## src/rtl/accel_pkg.sv

```systemverilog
`default_nettype none
// ============================================================================
//  Module      : accel_pkg
//  Description : Shared types and constants for the ADXL345 poll sequencer:
//                sequencer state encoding, fault codes, ADXL345 register map
//                and the bring-up configuration values.
//  Ports       : none (package)
//  Revision    : 1.0 - initial release
// ============================================================================
package accel_pkg;

    typedef enum logic [3:0] {
        S_BOOT      = 4'd0,
        S_ID_ISSUE  = 4'd1,
        S_ID_WAIT   = 4'd2,
        S_CFG_ISSUE = 4'd3,
        S_CFG_WAIT  = 4'd4,
        S_IDLE      = 4'd5,
        S_RD_ISSUE  = 4'd6,
        S_RD_WAIT   = 4'd7,
        S_PUBLISH   = 4'd8,
        S_FAULT     = 4'd9
    } accel_seq_state_e;

    typedef enum logic [1:0] {
        FAULT_NONE    = 2'd0,
        FAULT_DEVID   = 2'd1,
        FAULT_TIMEOUT = 2'd2
    } accel_fault_e;

    // ADXL345 register map
    localparam logic [7:0] REG_DEVID       = 8'h00;
    localparam logic [7:0] REG_BW_RATE     = 8'h2C;
    localparam logic [7:0] REG_DATA_FORMAT = 8'h31;
    localparam logic [7:0] REG_POWER_CTL   = 8'h2D;
    localparam logic [7:0] REG_DATAX0      = 8'h32;

    // Bring-up values: 100 Hz output rate, full-resolution +/-16 g, measure mode
    localparam logic [7:0] CFG_BW_RATE     = 8'h0A;
    localparam logic [7:0] CFG_DATA_FORMAT = 8'h0B;
    localparam logic [7:0] CFG_POWER_CTL   = 8'h08;

    localparam logic [2:0] LAST_CFG_STEP   = 3'd2;
    localparam logic [2:0] LAST_DATA_STEP  = 3'd5;

    // {register address, write data} for configuration step 0..2
    function automatic logic [15:0] cfg_step_word(input logic [2:0] step);
        case (step)
            3'd0:    cfg_step_word = {REG_BW_RATE,     CFG_BW_RATE};
            3'd1:    cfg_step_word = {REG_DATA_FORMAT, CFG_DATA_FORMAT};
            default: cfg_step_word = {REG_POWER_CTL,   CFG_POWER_CTL};
        endcase
    endfunction

endpackage
`default_nettype wire

```

## src/rtl/i2c_txn_issuer.sv

```systemverilog
`default_nettype none
// ============================================================================
//  Module      : i2c_txn_issuer
//  Description : Runs one i2c_controller transaction per request strobe:
//                latches the request, waits for ready, pulses start for one
//                cycle, then waits for finished or the timeout.
//  Ports       : clk, rst            - clock, async active-high reset
//                i_req               - one-cycle request (only while idle)
//                i_req_reg_addr/r_w/wdata - transaction to run
//                i_i2c_ready/finished/read_data - from i2c_controller
//                o_i2c_start/reg_addr/r_w/write_data - to i2c_controller
//                o_done, o_timeout   - combinational completion strobes
//                o_rdata             - read byte, valid with o_done
//  Revision    : 1.0 - initial release
// ============================================================================
module i2c_txn_issuer #(
    parameter int TIMEOUT_CYCLES = 250000
) (
    input  logic       clk,
    input  logic       rst,
    input  logic       i_req,
    input  logic [7:0] i_req_reg_addr,
    input  logic       i_req_r_w,
    input  logic [7:0] i_req_wdata,
    input  logic       i_i2c_ready,
    input  logic       i_i2c_finished,
    input  logic [7:0] i_i2c_read_data,
    output logic       o_i2c_start,
    output logic [7:0] o_i2c_reg_addr,
    output logic       o_i2c_r_w,
    output logic [7:0] o_i2c_write_data,
    output logic       o_done,
    output logic       o_timeout,
    output logic [7:0] o_rdata
);

    localparam int                 c_CNT_W    = $clog2(TIMEOUT_CYCLES + 1);
    localparam logic [c_CNT_W-1:0] c_CNT_LAST = c_CNT_W'(TIMEOUT_CYCLES - 1);

    localparam logic [1:0] c_ST_IDLE  = 2'd0;
    localparam logic [1:0] c_ST_ISSUE = 2'd1;
    localparam logic [1:0] c_ST_WAIT  = 2'd2;

    logic [1:0]         r_state;
    logic [c_CNT_W-1:0] r_cnt;

    // Completion is combinational so the sequencer advances on the very
    // edge that samples i2c_finished; finished beats a coinciding timeout.
    assign o_done    = (r_state == c_ST_WAIT) && i_i2c_finished;
    assign o_timeout = (r_state == c_ST_WAIT) && !i_i2c_finished && (r_cnt == c_CNT_LAST);
    assign o_rdata   = i_i2c_read_data;

    always_ff @(posedge clk or posedge rst) begin
        if (rst) begin
            r_state          <= c_ST_IDLE;
            r_cnt            <= '0;
            o_i2c_start      <= 1'b0;
            o_i2c_reg_addr   <= 8'h00;
            o_i2c_r_w        <= 1'b1;
            o_i2c_write_data <= 8'h00;
        end else begin
            o_i2c_start <= 1'b0;
            case (r_state)
                c_ST_IDLE: begin
                    // Address/data are held from here until the next request,
                    // which keeps them stable across the whole transaction.
                    if (i_req) begin
                        o_i2c_reg_addr   <= i_req_reg_addr;
                        o_i2c_r_w        <= i_req_r_w;
                        o_i2c_write_data <= i_req_wdata;
                        r_state          <= c_ST_ISSUE;
                    end
                end
                c_ST_ISSUE: begin
                    if (i_i2c_ready) begin
                        o_i2c_start <= 1'b1;
                        r_cnt       <= '0;
                        r_state     <= c_ST_WAIT;
                    end
                end
                c_ST_WAIT: begin
                    if (o_done || o_timeout) begin
                        r_cnt   <= '0;
                        r_state <= c_ST_IDLE;
                    end else begin
                        r_cnt <= r_cnt + 1'b1;
                    end
                end
                default: r_state <= c_ST_IDLE;
            endcase
        end
    end

endmodule
`default_nettype wire

```

## src/rtl/accel_poll_sequencer.sv

```systemverilog
`default_nettype none
// ============================================================================
//  Module      : accel_poll_sequencer
//  Description : Brings up the ADXL345 through the i2c_controller (DEVID
//                check, three config writes) and then reads DATAX0..DATAZ1
//                once per sample period, publishing a coherent X/Y/Z triple.
//  Ports       : clk, rst                 - clock, async active-high reset
//                i2c_ready/finished/read_data - from i2c_controller
//                i2c_start/dev_addr/reg_addr/r_w/write_data - to controller
//                accel_x/y/z              - signed samples {DATAn1, DATAn0}
//                sample_valid             - one-cycle new-sample pulse
//                init_done                - configuration complete
//                fault, fault_code        - sticky fault and its cause
//  Revision    : 1.0 - initial release
// ============================================================================
module accel_poll_sequencer
    import accel_pkg::*;
#(
    parameter int         SYS_CLK_SPEED  = 50000000,
    parameter int         SAMPLE_RATE_HZ = 100,
    parameter int         TIMEOUT_CYCLES = 250000,
    parameter logic [6:0] GSENSOR_ADDR   = 7'h1D,
    parameter logic [7:0] EXPECTED_DEVID = 8'hE5
) (
    input  logic               clk,
    input  logic               rst,
    input  logic               i2c_ready,
    input  logic               i2c_finished,
    input  logic [7:0]         i2c_read_data,
    output logic               i2c_start,
    output logic [6:0]         i2c_dev_addr,
    output logic [7:0]         i2c_reg_addr,
    output logic               i2c_r_w,
    output logic [7:0]         i2c_write_data,
    output logic signed [15:0] accel_x,
    output logic signed [15:0] accel_y,
    output logic signed [15:0] accel_z,
    output logic               sample_valid,
    output logic               init_done,
    output logic               fault,
    output logic [1:0]         fault_code
);

    localparam logic [31:0] c_PERIOD_LAST = 32'(SYS_CLK_SPEED / SAMPLE_RATE_HZ - 1);

    accel_seq_state_e r_state;
    logic [2:0]       r_step;
    logic [31:0]      r_per_cnt;
    logic             r_per_pending;
    logic [7:0]       r_buf [0:5];

    logic             w_req;
    logic [7:0]       w_req_reg;
    logic             w_req_r_w;
    logic [7:0]       w_req_wdata;
    logic             w_done;
    logic             w_timeout;
    logic [7:0]       w_rdata;
    logic             w_period_tick;

    assign i2c_dev_addr = GSENSOR_ADDR;

    // The period counter free-runs once configured, including during reads.
    assign w_period_tick = init_done && (r_state != S_FAULT) && (r_per_cnt == c_PERIOD_LAST);

    always_comb begin
        w_req       = 1'b0;
        w_req_reg   = REG_DEVID;
        w_req_r_w   = 1'b1;
        w_req_wdata = 8'h00;
        case (r_state)
            S_ID_ISSUE: w_req = 1'b1;
            S_CFG_ISSUE: begin
                w_req                    = 1'b1;
                w_req_r_w                = 1'b0;
                {w_req_reg, w_req_wdata} = cfg_step_word(r_step);
            end
            S_RD_ISSUE: begin
                w_req     = 1'b1;
                w_req_reg = REG_DATAX0 + {5'b00000, r_step};
            end
            default: ;
        endcase
    end

    i2c_txn_issuer #(
        .TIMEOUT_CYCLES (TIMEOUT_CYCLES)
    ) u_issuer (
        .clk              (clk),
        .rst              (rst),
        .i_req            (w_req),
        .i_req_reg_addr   (w_req_reg),
        .i_req_r_w        (w_req_r_w),
        .i_req_wdata      (w_req_wdata),
        .i_i2c_ready      (i2c_ready),
        .i_i2c_finished   (i2c_finished),
        .i_i2c_read_data  (i2c_read_data),
        .o_i2c_start      (i2c_start),
        .o_i2c_reg_addr   (i2c_reg_addr),
        .o_i2c_r_w        (i2c_r_w),
        .o_i2c_write_data (i2c_write_data),
        .o_done           (w_done),
        .o_timeout        (w_timeout),
        .o_rdata          (w_rdata)
    );

    always_ff @(posedge clk or posedge rst) begin
        if (rst) begin
            r_state       <= S_BOOT;
            r_step        <= 3'd0;
            r_per_cnt     <= 32'd0;
            r_per_pending <= 1'b0;
            for (int i = 0; i < 6; i++) r_buf[i] <= 8'h00;
            accel_x       <= '0;
            accel_y       <= '0;
            accel_z       <= '0;
            sample_valid  <= 1'b0;
            init_done     <= 1'b0;
            fault         <= 1'b0;
            fault_code    <= FAULT_NONE;
        end else begin
            sample_valid <= 1'b0;

            if (init_done && r_state != S_FAULT)
                r_per_cnt <= w_period_tick ? 32'd0 : r_per_cnt + 32'd1;

            // A tick that lands mid-burst is remembered once so the next burst
            // starts as soon as we are back in S_IDLE; further ticks collapse.
            if (w_period_tick && r_state != S_IDLE)
                r_per_pending <= 1'b1;

            case (r_state)
                S_BOOT:     r_state <= S_ID_ISSUE;
                S_ID_ISSUE: r_state <= S_ID_WAIT;
                S_ID_WAIT: begin
                    if (w_done) begin
                        if (w_rdata != EXPECTED_DEVID) begin
                            r_state    <= S_FAULT;
                            fault      <= 1'b1;
                            fault_code <= FAULT_DEVID;
                        end else begin
                            r_step  <= 3'd0;
                            r_state <= S_CFG_ISSUE;
                        end
                    end else if (w_timeout) begin
                        r_state    <= S_FAULT;
                        fault      <= 1'b1;
                        fault_code <= FAULT_TIMEOUT;
                    end
                end
                S_CFG_ISSUE: r_state <= S_CFG_WAIT;
                S_CFG_WAIT: begin
                    if (w_done) begin
                        if (r_step == LAST_CFG_STEP) begin
                            init_done <= 1'b1;
                            r_step    <= 3'd0;
                            r_per_cnt <= 32'd0;
                            r_state   <= S_IDLE;
                        end else begin
                            r_step  <= r_step + 3'd1;
                            r_state <= S_CFG_ISSUE;
                        end
                    end else if (w_timeout) begin
                        r_state    <= S_FAULT;
                        fault      <= 1'b1;
                        fault_code <= FAULT_TIMEOUT;
                    end
                end
                S_IDLE: begin
                    if (w_period_tick || r_per_pending) begin
                        r_per_pending <= 1'b0;
                        r_step        <= 3'd0;
                        r_state       <= S_RD_ISSUE;
                    end
                end
                S_RD_ISSUE: r_state <= S_RD_WAIT;
                S_RD_WAIT: begin
                    if (w_done) begin
                        r_buf[r_step] <= w_rdata;
                        if (r_step == LAST_DATA_STEP) begin
                            r_state <= S_PUBLISH;
                        end else begin
                            r_step  <= r_step + 3'd1;
                            r_state <= S_RD_ISSUE;
                        end
                    end else if (w_timeout) begin
                        r_state    <= S_FAULT;
                        fault      <= 1'b1;
                        fault_code <= FAULT_TIMEOUT;
                    end
                end
                S_PUBLISH: begin
                    // Only place the sample outputs change: X/Y/Z stay coherent.
                    accel_x      <= {r_buf[1], r_buf[0]};
                    accel_y      <= {r_buf[3], r_buf[2]};
                    accel_z      <= {r_buf[5], r_buf[4]};
                    sample_valid <= 1'b1;
                    r_state      <= S_IDLE;
                end
                S_FAULT: fault <= 1'b1;
                default: r_state <= S_BOOT;
            endcase
        end
    end

endmodule
`default_nettype wire

```

## config.mk

```make
export PLATFORM = ihp-sg13g2
export DESIGN_NAME = accel_poll_sequencer
export DESIGN_NICKNAME = d
export VERILOG_FILES = /design/src/rtl/accel_pkg.sv /design/src/rtl/i2c_txn_issuer.sv /design/src/rtl/accel_poll_sequencer.sv
export SDC_FILE = /design/constraint.sdc
export NUM_CORES = 1
export LEC_CHECK = 0
export ABC_AREA = 1
export BUFFER_PORTS_ARGS = -buffer_cell sg13g2_buf_1
export CORE_UTILIZATION = 52
export DETAILED_ROUTE_END_ITERATION = 7
export GPL_ROUTABILITY_DRIVEN = 0
export PLACE_DENSITY_LB_ADDON = 0.2
export SLEW_MARGIN = 20
export SYNTH_ARGS = -nofsm -noshare
export SYNTH_HDL_FRONTEND = slang
export SYNTH_SLANG_ARGS = --single-unit
```

## constraint.sdc

```tcl
create_clock -name clk -period 3.35 [get_ports clk]
set_input_delay 0.335 -clock clk [delete_from_list [all_inputs] [get_ports clk]]
set_output_delay 0.335 -clock clk [all_outputs]
set_load 0.05 [all_outputs]
```

==> impl_metrics.xml, run 1 <==
<?xml version="1.0" encoding="UTF-8"?>
<metrics>
  <group name="timing">
    <metric name="totalNegativeSetupSlack" unit="ps">0</metric>
    <metric name="timing.slew.headroom" unit="%">76.4</metric>
    <metric name="final.hold.worst_slack" unit="ps">138</metric>
    <metric name="timing.fmax" unit="GHz">0.429</metric>
    <metric name="worst_slew_pin_slew" unit="ps">592</metric>
    <metric name="number_of_max_fanout_violations_in_the_final_report" unit="">1</metric>
    <metric name="rsz0062_at_grt" unit="">no</metric>
    <metric name="final-hold-violation-count" unit="">0</metric>
    <metric name="fin_crit" unit="ps">2330</metric>
    <metric name="setup-violations-final" unit="">0</metric>
    <metric name="final_min_period_over_clock_period" unit="%">69.6</metric>
    <metric name="clock-skew-final" unit="ps">9.65</metric>
    <metric name="report.final.slew_viol_count" unit="">0</metric>
  </group>
  <group name="clocking">
    <metric name="hold_buffers" unit="">0</metric>
    <metric name="clock-root-buffer" unit="">buf_8</metric>
    <metric name="h_tree_depth" unit="">5</metric>
    <metric name="clk_pin_slew" unit="ps">30</metric>
    <metric name="cts_setup_buffers" unit="">0</metric>
    <metric name="cts_repair_resize_count" unit="">0</metric>
    <metric name="clock_sink_count" unit="">172</metric>
    <metric name="cts_max_path_buffers" unit="">3</metric>
    <metric name="insertion_delay" unit="ps">370</metric>
    <metric name="tritoncts_clock_tree" unit="">built</metric>
    <metric name="tritoncts.num_buffers" unit="">49</metric>
  </group>
  <group name="die">
    <metric name="std_cell_rows" unit="">42</metric>
    <metric name="die_w" unit="um">196</metric>
    <metric name="fp.coreArea" unit="um2">25500</metric>
    <metric name="floorplan.initialDensity" unit="%">52.9</metric>
    <metric name="die_area" unit="um2">38500</metric>
    <metric name="num_io_pins" unit="">90</metric>
    <metric name="tap-cell-count" unit="">0</metric>
    <metric name="chipHeight" unit="um">196</metric>
  </group>
  <group name="global_route">
    <metric name="antenna_found_initial" unit="">0</metric>
    <metric name="first_global_vias" unit="">5678</metric>
    <metric name="globalRouteTotalUtil" unit="%">8.08</metric>
    <metric name="grt_first_pass_wirelength" unit="um">36600</metric>
    <metric name="grt_start_max_net_pins" unit="">17</metric>
    <metric name="global_route.overflow_total" unit="">0</metric>
  </group>
  <group name="detailed_routing">
    <metric name="avgRoutedWirePerCell" unit="um">24.8</metric>
    <metric name="wl" unit="um">22600</metric>
    <metric name="antenna_violating_nets_post_route" unit="">0</metric>
    <metric name="drc" unit="">0</metric>
    <metric name="routed_vias" unit="">5427</metric>
    <metric name="drtPass1Iterations" unit="">4</metric>
    <metric name="drt-vias-per-instance" unit="">5.96</metric>
    <metric name="detail_route.iter0.violations" unit="">281</metric>
  </group>
  <group name="yosys">
    <metric name="synth_top_cell_by_area" unit="">dfrbpq_1</metric>
    <metric name="netlist.area_leader.share" unit="%">62.4</metric>
    <metric name="syn_area_per_cell" unit="um2">18.1</metric>
    <metric name="yosys_most_used_dff" unit="">dfrbpq_1</metric>
    <metric name="top_count_cell_post_synth" unit="">dfrbpq_1</metric>
    <metric name="ys_top_cells_by_count" unit="">dfrbpq_1 (172), nand2_1 (95), inv_1 (90)</metric>
    <metric name="post_synth_inst_count" unit="">745</metric>
    <metric name="post_synth_num_cell_types" unit="">31</metric>
    <metric name="mapped_area" unit="um2">13500</metric>
    <metric name="postSynthRegisterBits" unit="">172</metric>
    <metric name="fraction_of_the_yosys_area_taken_by_sequential_cells" unit="%">62.4</metric>
    <metric name="synth_warnings" unit="">1</metric>
    <metric name="synthTopCellsByArea" unit="">dfrbpq_1 (62%), mux2_1 (6.6%), nand2_1 (5.1%), nor2_1 (4.4%), o21ai_1 (4.3%)</metric>
  </group>
  <group name="critical_path">
    <metric name="cp_common_cell" unit="">nor3_2</metric>
    <metric name="timing.setup.critical_path_class" unit="">flop to flop</metric>
    <metric name="cp_cell_sequence" unit="">inv_8 &gt; nor2_2 &gt; nand2_2 &gt; nand3_1 &gt; nor3_2 &gt; nand4_1 &gt; nor3_2 &gt; nand4_1 &gt; nor3_2 &gt; nand4_1 &gt; nor3_2 &gt; nand3_1 &gt; nand2_1 &gt; nor2b_2</metric>
    <metric name="slowest_delay" unit="ps">250</metric>
    <metric name="critical_path_fanout_max" unit="">6</metric>
    <metric name="worst_ep_required_time" unit="ps">3590</metric>
    <metric name="critPathTopFamily" unit="">simple AND/OR/NAND/NOR gates</metric>
    <metric name="slowest_stage" unit="">dfrbpq_1</metric>
    <metric name="worstSetupEndpointType" unit="">flop</metric>
    <metric name="worst-endpoint-arrival" unit="ps">2570</metric>
    <metric name="worstSetupPathDepth" unit="">14</metric>
    <metric name="startpoint_type" unit="">flop</metric>
    <metric name="critical_path.n_buffers_inverters" unit="">1</metric>
    <metric name="rr_worst_depth" unit="">14</metric>
  </group>
  <group name="pwr">
    <metric name="power.net_switching" unit="W">0.00135</metric>
    <metric name="internal_power" unit="W">0.00491</metric>
    <metric name="powerDensity" unit="nW/um2">395</metric>
    <metric name="power.share.switching" unit="%">21.5</metric>
    <metric name="irDropWorstVdd" unit="mV">4.61</metric>
    <metric name="power.leakage" unit="nW">712</metric>
    <metric name="clock_power_share" unit="%">33.3</metric>
    <metric name="share_comb_of_total_power" unit="%">12.8</metric>
    <metric name="power.share.sequential" unit="%">53.8</metric>
    <metric name="finalPower" unit="W">0.00626</metric>
  </group>
  <group name="cells_and_area">
    <metric name="areaGrowthSynthToFinish" unit="%">17.3</metric>
    <metric name="num-nets-final" unit="">913</metric>
    <metric name="n_antenna_cell" unit="">0</metric>
    <metric name="multi_input_area" unit="um2">4300</metric>
    <metric name="filler_cell_count" unit="">1234</metric>
    <metric name="layout.area.seq" unit="um2">8430</metric>
    <metric name="drive_gt1_share" unit="%">7.24</metric>
  </group>
  <group name="run">
    <metric name="cap_viol_max_count" unit="">0</metric>
  </group>
  <group name="place">
    <metric name="hpwlAfterDp" unit="um">17000</metric>
    <metric name="portBuffers" unit="">75</metric>
  </group>
  <group name="status">
    <metric name="violations" unit="">fanout limit</metric>
    <metric name="outcome" unit="">complete, but fails checks</metric>
  </group>
  <group name="worst_hold_path">
    <metric name="min_path_type" unit="">input port to flop</metric>
    <metric name="min_path_cells" unit="">2</metric>
  </group>
</metrics>
[stage by stage]
stage               cells  util [%]  worst slack, ps  area, um2
global route          911      62.1              674      15800
CTS                   911      62.1             1040      15800
global placement      850      55.9             1170      14300
finish                911      62.1             1020      15800
detailed placement    850      55.9             1080      14300
floorplan             757         -             1320      13600
[sequential cells by signal, summed over array words and instances, names as in the netlist, 4 cells and up]
signal and count:
r_buf 48, u_issuer.o_i2c_reg_addr 6, accel_z 16, r_per_cnt 32, u_issuer.r_cnt 18, accel_y 16, accel_x 16, r_state 4
[area by class of cell]
cell class              count  area share, %
repair buffers            127           5.82
multi-input cells         444           27.1
clock buffers              49           9.49
tie cells                  14          0.641
inverters                  93           3.33
flip-flops and latches    172           53.2
clock inverters            12          0.412
[power groups by stage]
stage                     clock [W]  sequential (W)  combinational, W
after global placement            0         0.00338          0.000778
after floorplan                   0         0.00346          0.000522
after detailed placement          0         0.00339          0.000798
after CTS                   0.00211         0.00337          0.000803
after global routing        0.00220         0.00340          0.000895
final                       0.00209         0.00337          0.000803
[layer usage]
metal | global-route usage [%] | up-vias | wire [um]
Metal2 | 20.5 | 2443 | 12000
Metal3 | 12.6 | 95 | 10100
Metal4 | 0.0461 | 0 | 534
Metal1 | - | 2889 | -
Metal5 | 0 | - | 0
[cells in the final DEF, fill, tap and decap left out, drive strengths merged, types with 4 or more instances in the layout]
cell type,Yosys,routed
inv,93,105
nor4,7,7
nor2,86,86
nand2b,5,5
dfrbpq,172,172
tielo,1,10
and2,6,6
a21o,6,6
tiehi,1,4
nand3,19,19
buf,34,176
a21oi,16,16
nor2b,8,8
o21ai,64,64
nand2,97,97
nor3,59,59
mux2,49,49
nand4,16,16
[cell families after synthesis]
logic type      share of synthesized area, %
other cells                            0.107
simple gates                            18.9
compound gates                          6.12
flops                                   62.4
mux                                     6.58
xor+xnor                               0.215
buf+inv                                 5.72
[path summary, 6_finish.rpt]
check	slack, ps	startpoint	end
worst max register to register	1020	r_state[0]	r_per_cnt[31]
max in group asynchronous	2280	rst	u_issuer.o_i2c_reg_addr[0]
worst min register to register	290	r_buf[14]	r_buf[14]
min in group asynchronous	260	rst	r_per_cnt[18]
worst min-delay path	140	i2c_ready	u_issuer.r_state[0]
worst max-delay path	1020	r_state[0]	r_per_cnt[31]
(Power assumes the default switching activity.)
==> run 2: changes to the inputs <==
Settings changed: CORE_UTILIZATION 52 to 57.
Clock period 3.35 ns to 2.4 ns, I/O delays scaled along.
==> run 2 against run 1 <==
Effect of this change: the run still ends with fanout limit unresolved; clock power is 39% higher; routed wire length is 2.4% higher; first-iteration DRC count is 3.9% higher; maximum frequency is 3.9% higher; critical path type unchanged.
==> impl_metrics.xml, run 2 (synthesis results as in run 1) <==
<?xml version="1.0" encoding="UTF-8"?>
<metrics>
  <group name="status">
    <metric name="outcome" unit="">complete, but fails checks</metric>
    <metric name="violations" unit="">fanout limit</metric>
  </group>
  <group name="critical_path">
    <metric name="worst-endpoint-arrival" unit="ps">2490</metric>
    <metric name="timing.setup.critical_path_class" unit="">flop to flop</metric>
    <metric name="regToRegStartpoint" unit="">r_state[0]</metric>
    <metric name="startpoint_type" unit="">flop</metric>
    <metric name="worstSetupEndpointType" unit="">flop</metric>
    <metric name="critical_path_fanout_max" unit="">5</metric>
    <metric name="timing.critical_path.from" unit="">r_state[0]</metric>
    <metric name="worst_ep_required_time" unit="ps">2650</metric>
  </group>
  <group name="clocking">
    <metric name="hold_buffers" unit="">0</metric>
    <metric name="tritoncts.num_buffers" unit="">49</metric>
    <metric name="cts_max_path_buffers" unit="">3</metric>
    <metric name="tritoncts_clock_tree" unit="">built</metric>
    <metric name="insertion_delay" unit="ps">370</metric>
    <metric name="clk_pin_slew" unit="ps">30</metric>
    <metric name="clock_sink_count" unit="">172</metric>
    <metric name="h_tree_depth" unit="">5</metric>
    <metric name="clock-root-buffer" unit="">buf_8</metric>
    <metric name="cts_repair_resize_count" unit="">0</metric>
  </group>
  <group name="cells_and_area">
    <metric name="reg.largest.list" unit="">r_buf: 48 flops, r_per_cnt: 32 flops, u_issuer.r_cnt: 18 flops</metric>
    <metric name="post-route-util" unit="%">68.5</metric>
    <metric name="areaGrowthSynthToFinish" unit="%">17.8</metric>
    <metric name="num-nets-final" unit="">922</metric>
    <metric name="drive_gt1_share" unit="%">7.72</metric>
    <metric name="max_reg_flops" unit="">48</metric>
    <metric name="regMostFlops" unit="">r_buf</metric>
    <metric name="final_design_area_no_fill" unit="um2">15900</metric>
    <metric name="n_antenna_cell" unit="">0</metric>
    <metric name="most-common-layout-cells" unit="">dfrbpq_1 (172), buf_1 (131), inv_1 (101), nand2_1 (95), nor2_1 (82)</metric>
    <metric name="layout_commonest_cell" unit="">dfrbpq_1</metric>
  </group>
  <group name="timing">
    <metric name="report.final.slew_viol_count" unit="">0</metric>
    <metric name="setup-violations-final" unit="">0</metric>
    <metric name="final-hold-violation-count" unit="">0</metric>
    <metric name="worst_slew_pin_slew" unit="ps">406</metric>
    <metric name="postLayoutSetupSlackWorst" unit="ps">156</metric>
    <metric name="clock-skew-final" unit="ps">7.08</metric>
    <metric name="timing.slew.headroom" unit="%">83.8</metric>
    <metric name="timing.fmax" unit="GHz">0.446</metric>
    <metric name="final.hold.worst_slack" unit="ps">32.9</metric>
    <metric name="number_of_max_fanout_violations_in_the_final_report" unit="">1</metric>
    <metric name="final_min_period_over_clock_period" unit="%">93.5</metric>
    <metric name="fin_crit" unit="ps">2240</metric>
  </group>
  <group name="worst_hold_path">
    <metric name="min_path_type" unit="">input port to flop</metric>
    <metric name="hold_start" unit="">i2c_ready</metric>
  </group>
  <group name="pwr">
    <metric name="internal_power" unit="W">0.00685</metric>
    <metric name="power.share.switching" unit="%">21.5</metric>
    <metric name="power.net_switching" unit="W">0.00188</metric>
    <metric name="power.share.sequential" unit="%">53.9</metric>
    <metric name="irDropWorstVdd" unit="mV">8.04</metric>
    <metric name="powerDensity" unit="nW/um2">549</metric>
    <metric name="clock_power_share" unit="%">33.3</metric>
    <metric name="finalPower" unit="W">0.00873</metric>
    <metric name="power.leakage" unit="nW">562</metric>
    <metric name="share_comb_of_total_power" unit="%">12.8</metric>
  </group>
  <group name="detailed_routing">
    <metric name="detail_route.iter0.violations" unit="">292</metric>
    <metric name="drc" unit="">0</metric>
    <metric name="drt-vias-per-instance" unit="">6.05</metric>
    <metric name="drtPass1Iterations" unit="">4</metric>
    <metric name="avgRoutedWirePerCell" unit="um">25.2</metric>
    <metric name="wl" unit="um">23200</metric>
    <metric name="antenna_violating_nets_post_route" unit="">0</metric>
    <metric name="routed_vias" unit="">5566</metric>
  </group>
  <group name="die">
    <metric name="chipHeight" unit="um">189</metric>
    <metric name="die_w" unit="um">189</metric>
    <metric name="std_cell_rows" unit="">40</metric>
    <metric name="die_area" unit="um2">35700</metric>
    <metric name="fp.coreArea" unit="um2">23200</metric>
    <metric name="num_io_pins" unit="">90</metric>
    <metric name="tap-cell-count" unit="">0</metric>
    <metric name="floorplan.initialDensity" unit="%">58.2</metric>
  </group>
  <group name="global_route">
    <metric name="globalRouteTotalUtil" unit="%">8.91</metric>
    <metric name="grt_start_max_net_pins" unit="">17</metric>
    <metric name="global_route.overflow_total" unit="">0</metric>
    <metric name="antenna_found_initial" unit="">0</metric>
    <metric name="first_global_vias" unit="">5755</metric>
    <metric name="grt_first_pass_wirelength" unit="um">37400</metric>
  </group>
  <group name="place">
    <metric name="hpwlAfterDp" unit="um">17200</metric>
    <metric name="detailed_place.area" unit="um2">14300</metric>
    <metric name="detailedPlace.worstSlack" unit="ps">82.0</metric>
    <metric name="portBuffers" unit="">75</metric>
  </group>
  <group name="run">
    <metric name="cap_viol_max_count" unit="">0</metric>
  </group>
</metrics>
## run 2: cell types whose count changed in the layout (fill, tap and decap cells not counted), sizes merged
cell | before | now
buf | 176 | 185
## run 2: path summary, 6_finish.rpt
kind                            slack [ps]                           end  depth (start not counted)
worst max-delay path                   160                 r_per_cnt[31]                         17
worst min-delay path                    30           u_issuer.r_state[0]                          2
worst max register to register         160                 r_per_cnt[31]                         17
worst min register to register         290  u_issuer.o_i2c_write_data[1]                          2
max in group asynchronous             1460            u_issuer.r_cnt[14]                          5
min in group asynchronous              140                   accel_x[12]                          2
## run 2: per-layer routing
metal	routed length [um]	global-route usage (%)	vias up
Metal1	-	-	2910
Metal2	12300	23.0	2541
Metal3	10000	13.6	115
Metal4	823	0	0
Metal5	0	0	-
## run 2: timing repair
item	in CTS	in global routing
hold endpoints to repair	0	0
setup buffers	0	7
endpoints found under the setup margin	0	10
## run 2: area by class of cell
type / count / area (um2)
clock buffer: 49 / 1500
clock inverter: 12 / 65.3
fill: 1056 / 7300
inverter: 93 / 528
multi-input combinational: 444 / 4300
sequential: 172 / 8430
tie: 14 / 102
timing repair buffer: 136 / 996
## run 2: power by group through the flow
| stage | clock [W] | combinational (W) | sequential [W] |
|---|---|---|---|
| floorplan | 0 | 0.000728 | 0.00483 |
| global placement | 0 | 0.00108 | 0.00472 |
| detailed placement | 0 | 0.00111 | 0.00474 |
| CTS | 0.00293 | 0.00112 | 0.00471 |
| global route | 0.00306 | 0.00125 | 0.00474 |
| finish | 0.00291 | 0.00112 | 0.00471 |
## run 2: per-stage QoR
step                std cells  TNS, ps
finish                    920        0
global route              920    -73.5
CTS                       913        0
detailed placement        852        0
global placement          852        0
floorplan                 757        0
## run 2: worst max-delay path: stages, from the launching register on
cell and delay [ps]:
dfrbpq_1 250, inv_8 40, nor2_2 40, nand2_2 60, nand3_1 120, nor3_2 140, nand4_1 220, nor3_2 160
nand4_1 140, buf_2 110, nor3_2 110, nand4_1 130, buf_2 120, nor3_2 160, buf_2 130, nand4_1 100
nand2_1 70, nor2b_2 30
==> run 3: changes to the inputs <==
Settings changed: CORE_UTILIZATION 57 to 52.
Clock period 2.4 ns to 1.9 ns, I/O delays scaled along.
==> run 3 against run 2 <==
Effect of this change: the flow finishes with violations (fanout limit, setup timing); global-route usage shrank 0.52 points; sequential power grew 26%; via count grew 2.6%; clock skew grew 9.0 ps; largest power group unchanged; highest routed layer is now Metal5.
==> impl_metrics.xml, run 3 (synthesis results as in run 1) <==
<?xml version="1.0" encoding="UTF-8"?>
<metrics>
  <group name="status">
    <metric name="outcome" unit="">complete, but fails checks</metric>
    <metric name="violations" unit="">fanout limit, setup timing</metric>
  </group>
  <group name="critical_path">
    <metric name="startpoint_type" unit="">flop</metric>
    <metric name="worstSetupEndpointType" unit="">flop</metric>
    <metric name="timing.setup.critical_path_class" unit="">flop to flop</metric>
    <metric name="cp_cell_sequence" unit="">inv_4 &gt; nor2_2 &gt; nand2_2 &gt; nand3_1 &gt; nor3_2 &gt; nand4_1 &gt; nor3_2 &gt; nand4_1 &gt; nor3_2 &gt; nand4_1 &gt; buf_1 &gt; buf_2 &gt; nand2b_2 &gt; nor2_2 &gt; nor2_1 &gt; nor3_1</metric>
    <metric name="critical_path.n_buffers_inverters" unit="">3</metric>
    <metric name="critical_path_fanout_max" unit="">4</metric>
    <metric name="worst-endpoint-arrival" unit="ps">2190</metric>
    <metric name="regToRegStartpoint" unit="">r_state[3]</metric>
    <metric name="slowest_stage" unit="">dfrbpq_1</metric>
    <metric name="critPathTopFamily" unit="">simple AND/OR/NAND/NOR gates</metric>
    <metric name="worst_ep_required_time" unit="ps">2140</metric>
    <metric name="slowest_delay" unit="ps">220</metric>
    <metric name="timing.critical_path.from" unit="">r_state[3]</metric>
  </group>
  <group name="timing">
    <metric name="setup-violations-final" unit="">4</metric>
    <metric name="fin_crit" unit="ps">1950</metric>
    <metric name="report.final.slew_viol_count" unit="">0</metric>
    <metric name="timing.slew.headroom" unit="%">84.7</metric>
    <metric name="number_of_max_fanout_violations_in_the_final_report" unit="">1</metric>
    <metric name="worst_slew_pin_slew" unit="ps">383</metric>
    <metric name="postLayoutSetupSlackWorst" unit="ps">-51.2</metric>
    <metric name="final_min_period_over_clock_period" unit="%">103</metric>
    <metric name="timing.fmax" unit="GHz">0.512</metric>
    <metric name="rsz0062_at_grt" unit="">yes</metric>
    <metric name="final-hold-violation-count" unit="">0</metric>
    <metric name="totalNegativeSetupSlack" unit="ps">-89.7</metric>
    <metric name="clock-skew-final" unit="ps">16.1</metric>
  </group>
  <group name="detailed_routing">
    <metric name="wl" unit="um">24100</metric>
    <metric name="drt-vias-per-instance" unit="">6.02</metric>
    <metric name="route.layer.metal2.wl" unit="um">12800</metric>
    <metric name="detailroute.wirelength.metal3" unit="um">10500</metric>
    <metric name="detail_route.iter0.violations" unit="">353</metric>
    <metric name="avgRoutedWirePerCell" unit="um">25.4</metric>
    <metric name="antenna_violating_nets_post_route" unit="">0</metric>
    <metric name="drtPass1Iterations" unit="">4</metric>
    <metric name="detailroute.wirelength.metal4" unit="um">721</metric>
    <metric name="drc" unit="">0</metric>
    <metric name="routed_vias" unit="">5711</metric>
  </group>
  <group name="clocking">
    <metric name="clk_pin_slew" unit="ps">30</metric>
    <metric name="cts_max_path_buffers" unit="">3</metric>
    <metric name="tritoncts.num_buffers" unit="">49</metric>
    <metric name="clock_sink_count" unit="">172</metric>
    <metric name="tritoncts_clock_tree" unit="">built</metric>
    <metric name="insertion_delay" unit="ps">370</metric>
    <metric name="clock-root-buffer" unit="">buf_8</metric>
    <metric name="h_tree_depth" unit="">5</metric>
  </group>
  <group name="cells_and_area">
    <metric name="max_reg_flops" unit="">48</metric>
    <metric name="most-common-layout-cells" unit="">dfrbpq_1 (171), buf_1 (154), inv_1 (101), nand2_1 (93), nor2_1 (74)</metric>
    <metric name="final_design_area_no_fill" unit="um2">16300</metric>
    <metric name="filler_cell_count" unit="">1257</metric>
    <metric name="regMostFlops" unit="">r_buf</metric>
    <metric name="n_antenna_cell" unit="">0</metric>
    <metric name="num-nets-final" unit="">951</metric>
    <metric name="layout_commonest_cell" unit="">dfrbpq_1</metric>
    <metric name="areaGrowthSynthToFinish" unit="%">20.3</metric>
    <metric name="drive_gt1_share" unit="%">10.0</metric>
    <metric name="reg.largest.list" unit="">r_buf: 48 flops, r_per_cnt: 32 flops, u_issuer.r_cnt: 18 flops</metric>
    <metric name="post-route-util" unit="%">63.7</metric>
  </group>
  <group name="global_route">
    <metric name="first_global_vias" unit="">5872</metric>
    <metric name="global_route.overflow_total" unit="">0</metric>
    <metric name="antenna_found_initial" unit="">0</metric>
    <metric name="globalRouteTotalUtil" unit="%">8.39</metric>
    <metric name="grt_first_pass_wirelength" unit="um">38100</metric>
    <metric name="grt_start_max_net_pins" unit="">17</metric>
  </group>
  <group name="die">
    <metric name="die_area" unit="um2">38500</metric>
    <metric name="fp.coreArea" unit="um2">25500</metric>
    <metric name="tap-cell-count" unit="">0</metric>
    <metric name="floorplan.initialDensity" unit="%">52.9</metric>
    <metric name="chipHeight" unit="um">196</metric>
    <metric name="die_w" unit="um">196</metric>
    <metric name="std_cell_rows" unit="">42</metric>
    <metric name="num_io_pins" unit="">90</metric>
  </group>
  <group name="pwr">
    <metric name="powerDensity" unit="nW/um2">684</metric>
    <metric name="irDropWorstVdd" unit="mV">43.7</metric>
    <metric name="power.leakage" unit="nW">682</metric>
  </group>
  <group name="place">
    <metric name="detailed_place.area" unit="um2">14500</metric>
    <metric name="portBuffers" unit="">75</metric>
    <metric name="hpwlAfterDp" unit="um">17700</metric>
  </group>
  <group name="worst_hold_path">
    <metric name="min_path_type" unit="">input port to asynchronous set/reset pin</metric>
  </group>
  <group name="run">
    <metric name="cap_viol_max_count" unit="">0</metric>
  </group>
</metrics>
run 3: changes by cell type in the layout (fill, tap and decap cells not counted), moves of 2 or more:
cell	change
and2_1	-2
and2_2	+2
buf_1	+23
buf_2	+2
buf_4	+2
nand2_1	-2
nand2_2	+2
nor2_1	-8
nor2_2	+8
nor2b_1	-2
nor2b_2	+2
nor3_1	-2
nor3_2	+2
run 3: path summary, 6_finish.rpt:
kind                                                      to  slack [ps]  depth (start not counted)
worst max-delay path                           r_per_cnt[25]         -50                         16
worst min-delay path                             accel_x[11]          80                          2
worst max register to register                 r_per_cnt[25]         -50                         16
worst min register to register                     r_buf[23]         290                          2
max in group asynchronous       u_issuer.o_i2c_write_data[3]        1170                          5
min in group clk                                   r_buf[22]         170                          3
run 3: layer usage:
metal   GRT usage (%)  vias to the layer above  part of all wire, %
Metal5              0                        -                0.087
Metal4          0.127                        4                  3.0
Metal3           13.4                      143                   44
Metal2           20.9                     2582                   53
Metal1              -                     2982                    -
run 3: timing repair:
item	in CTS	in global routing
hold endpoints to repair	1	0
endpoints found under the setup margin	2	17
hold buffers	1	0
pin swaps	1	6
setup buffers	3	9
resized for setup	2	19
run 3: per-stage QoR:
stage	setup WS (ps)	hold WS (ps)	instances	power, W
floorplan	-90.4	262	757	0.00702
global placement	93.3	281	876	0.00735
detailed placement	-23.5	281	876	0.00742
CTS	-3.44	75.7	941	0.0111
global route	-183	56.9	949	0.0115
finish	-51.2	83.1	949	0.0111
run 3: layout make-up:
class | count | area, um2 | share of cell area [%]
clock buffers | 49 | 1500 | 9.26
clock inverters | 12 | 65.3 | 0.402
inverters | 93 | 532 | 3.27
multi-input cells | 444 | 4370 | 26.9
flip-flops and latches | 172 | 8430 | 51.9
tie cells | 14 | 102 | 0.625
repair buffers | 165 | 1250 | 7.69
run 3: power by group:
group / internal, W / total [W] / switching (W)
clock network: 0.00252 / 0.00371 / 0.00119
registers: 0.00569 / 0.00594 / 0.000251
logic: 0.000472 / 0.00147 / 0.000996
total: 0.00868 / 0.0111 / 0.00244
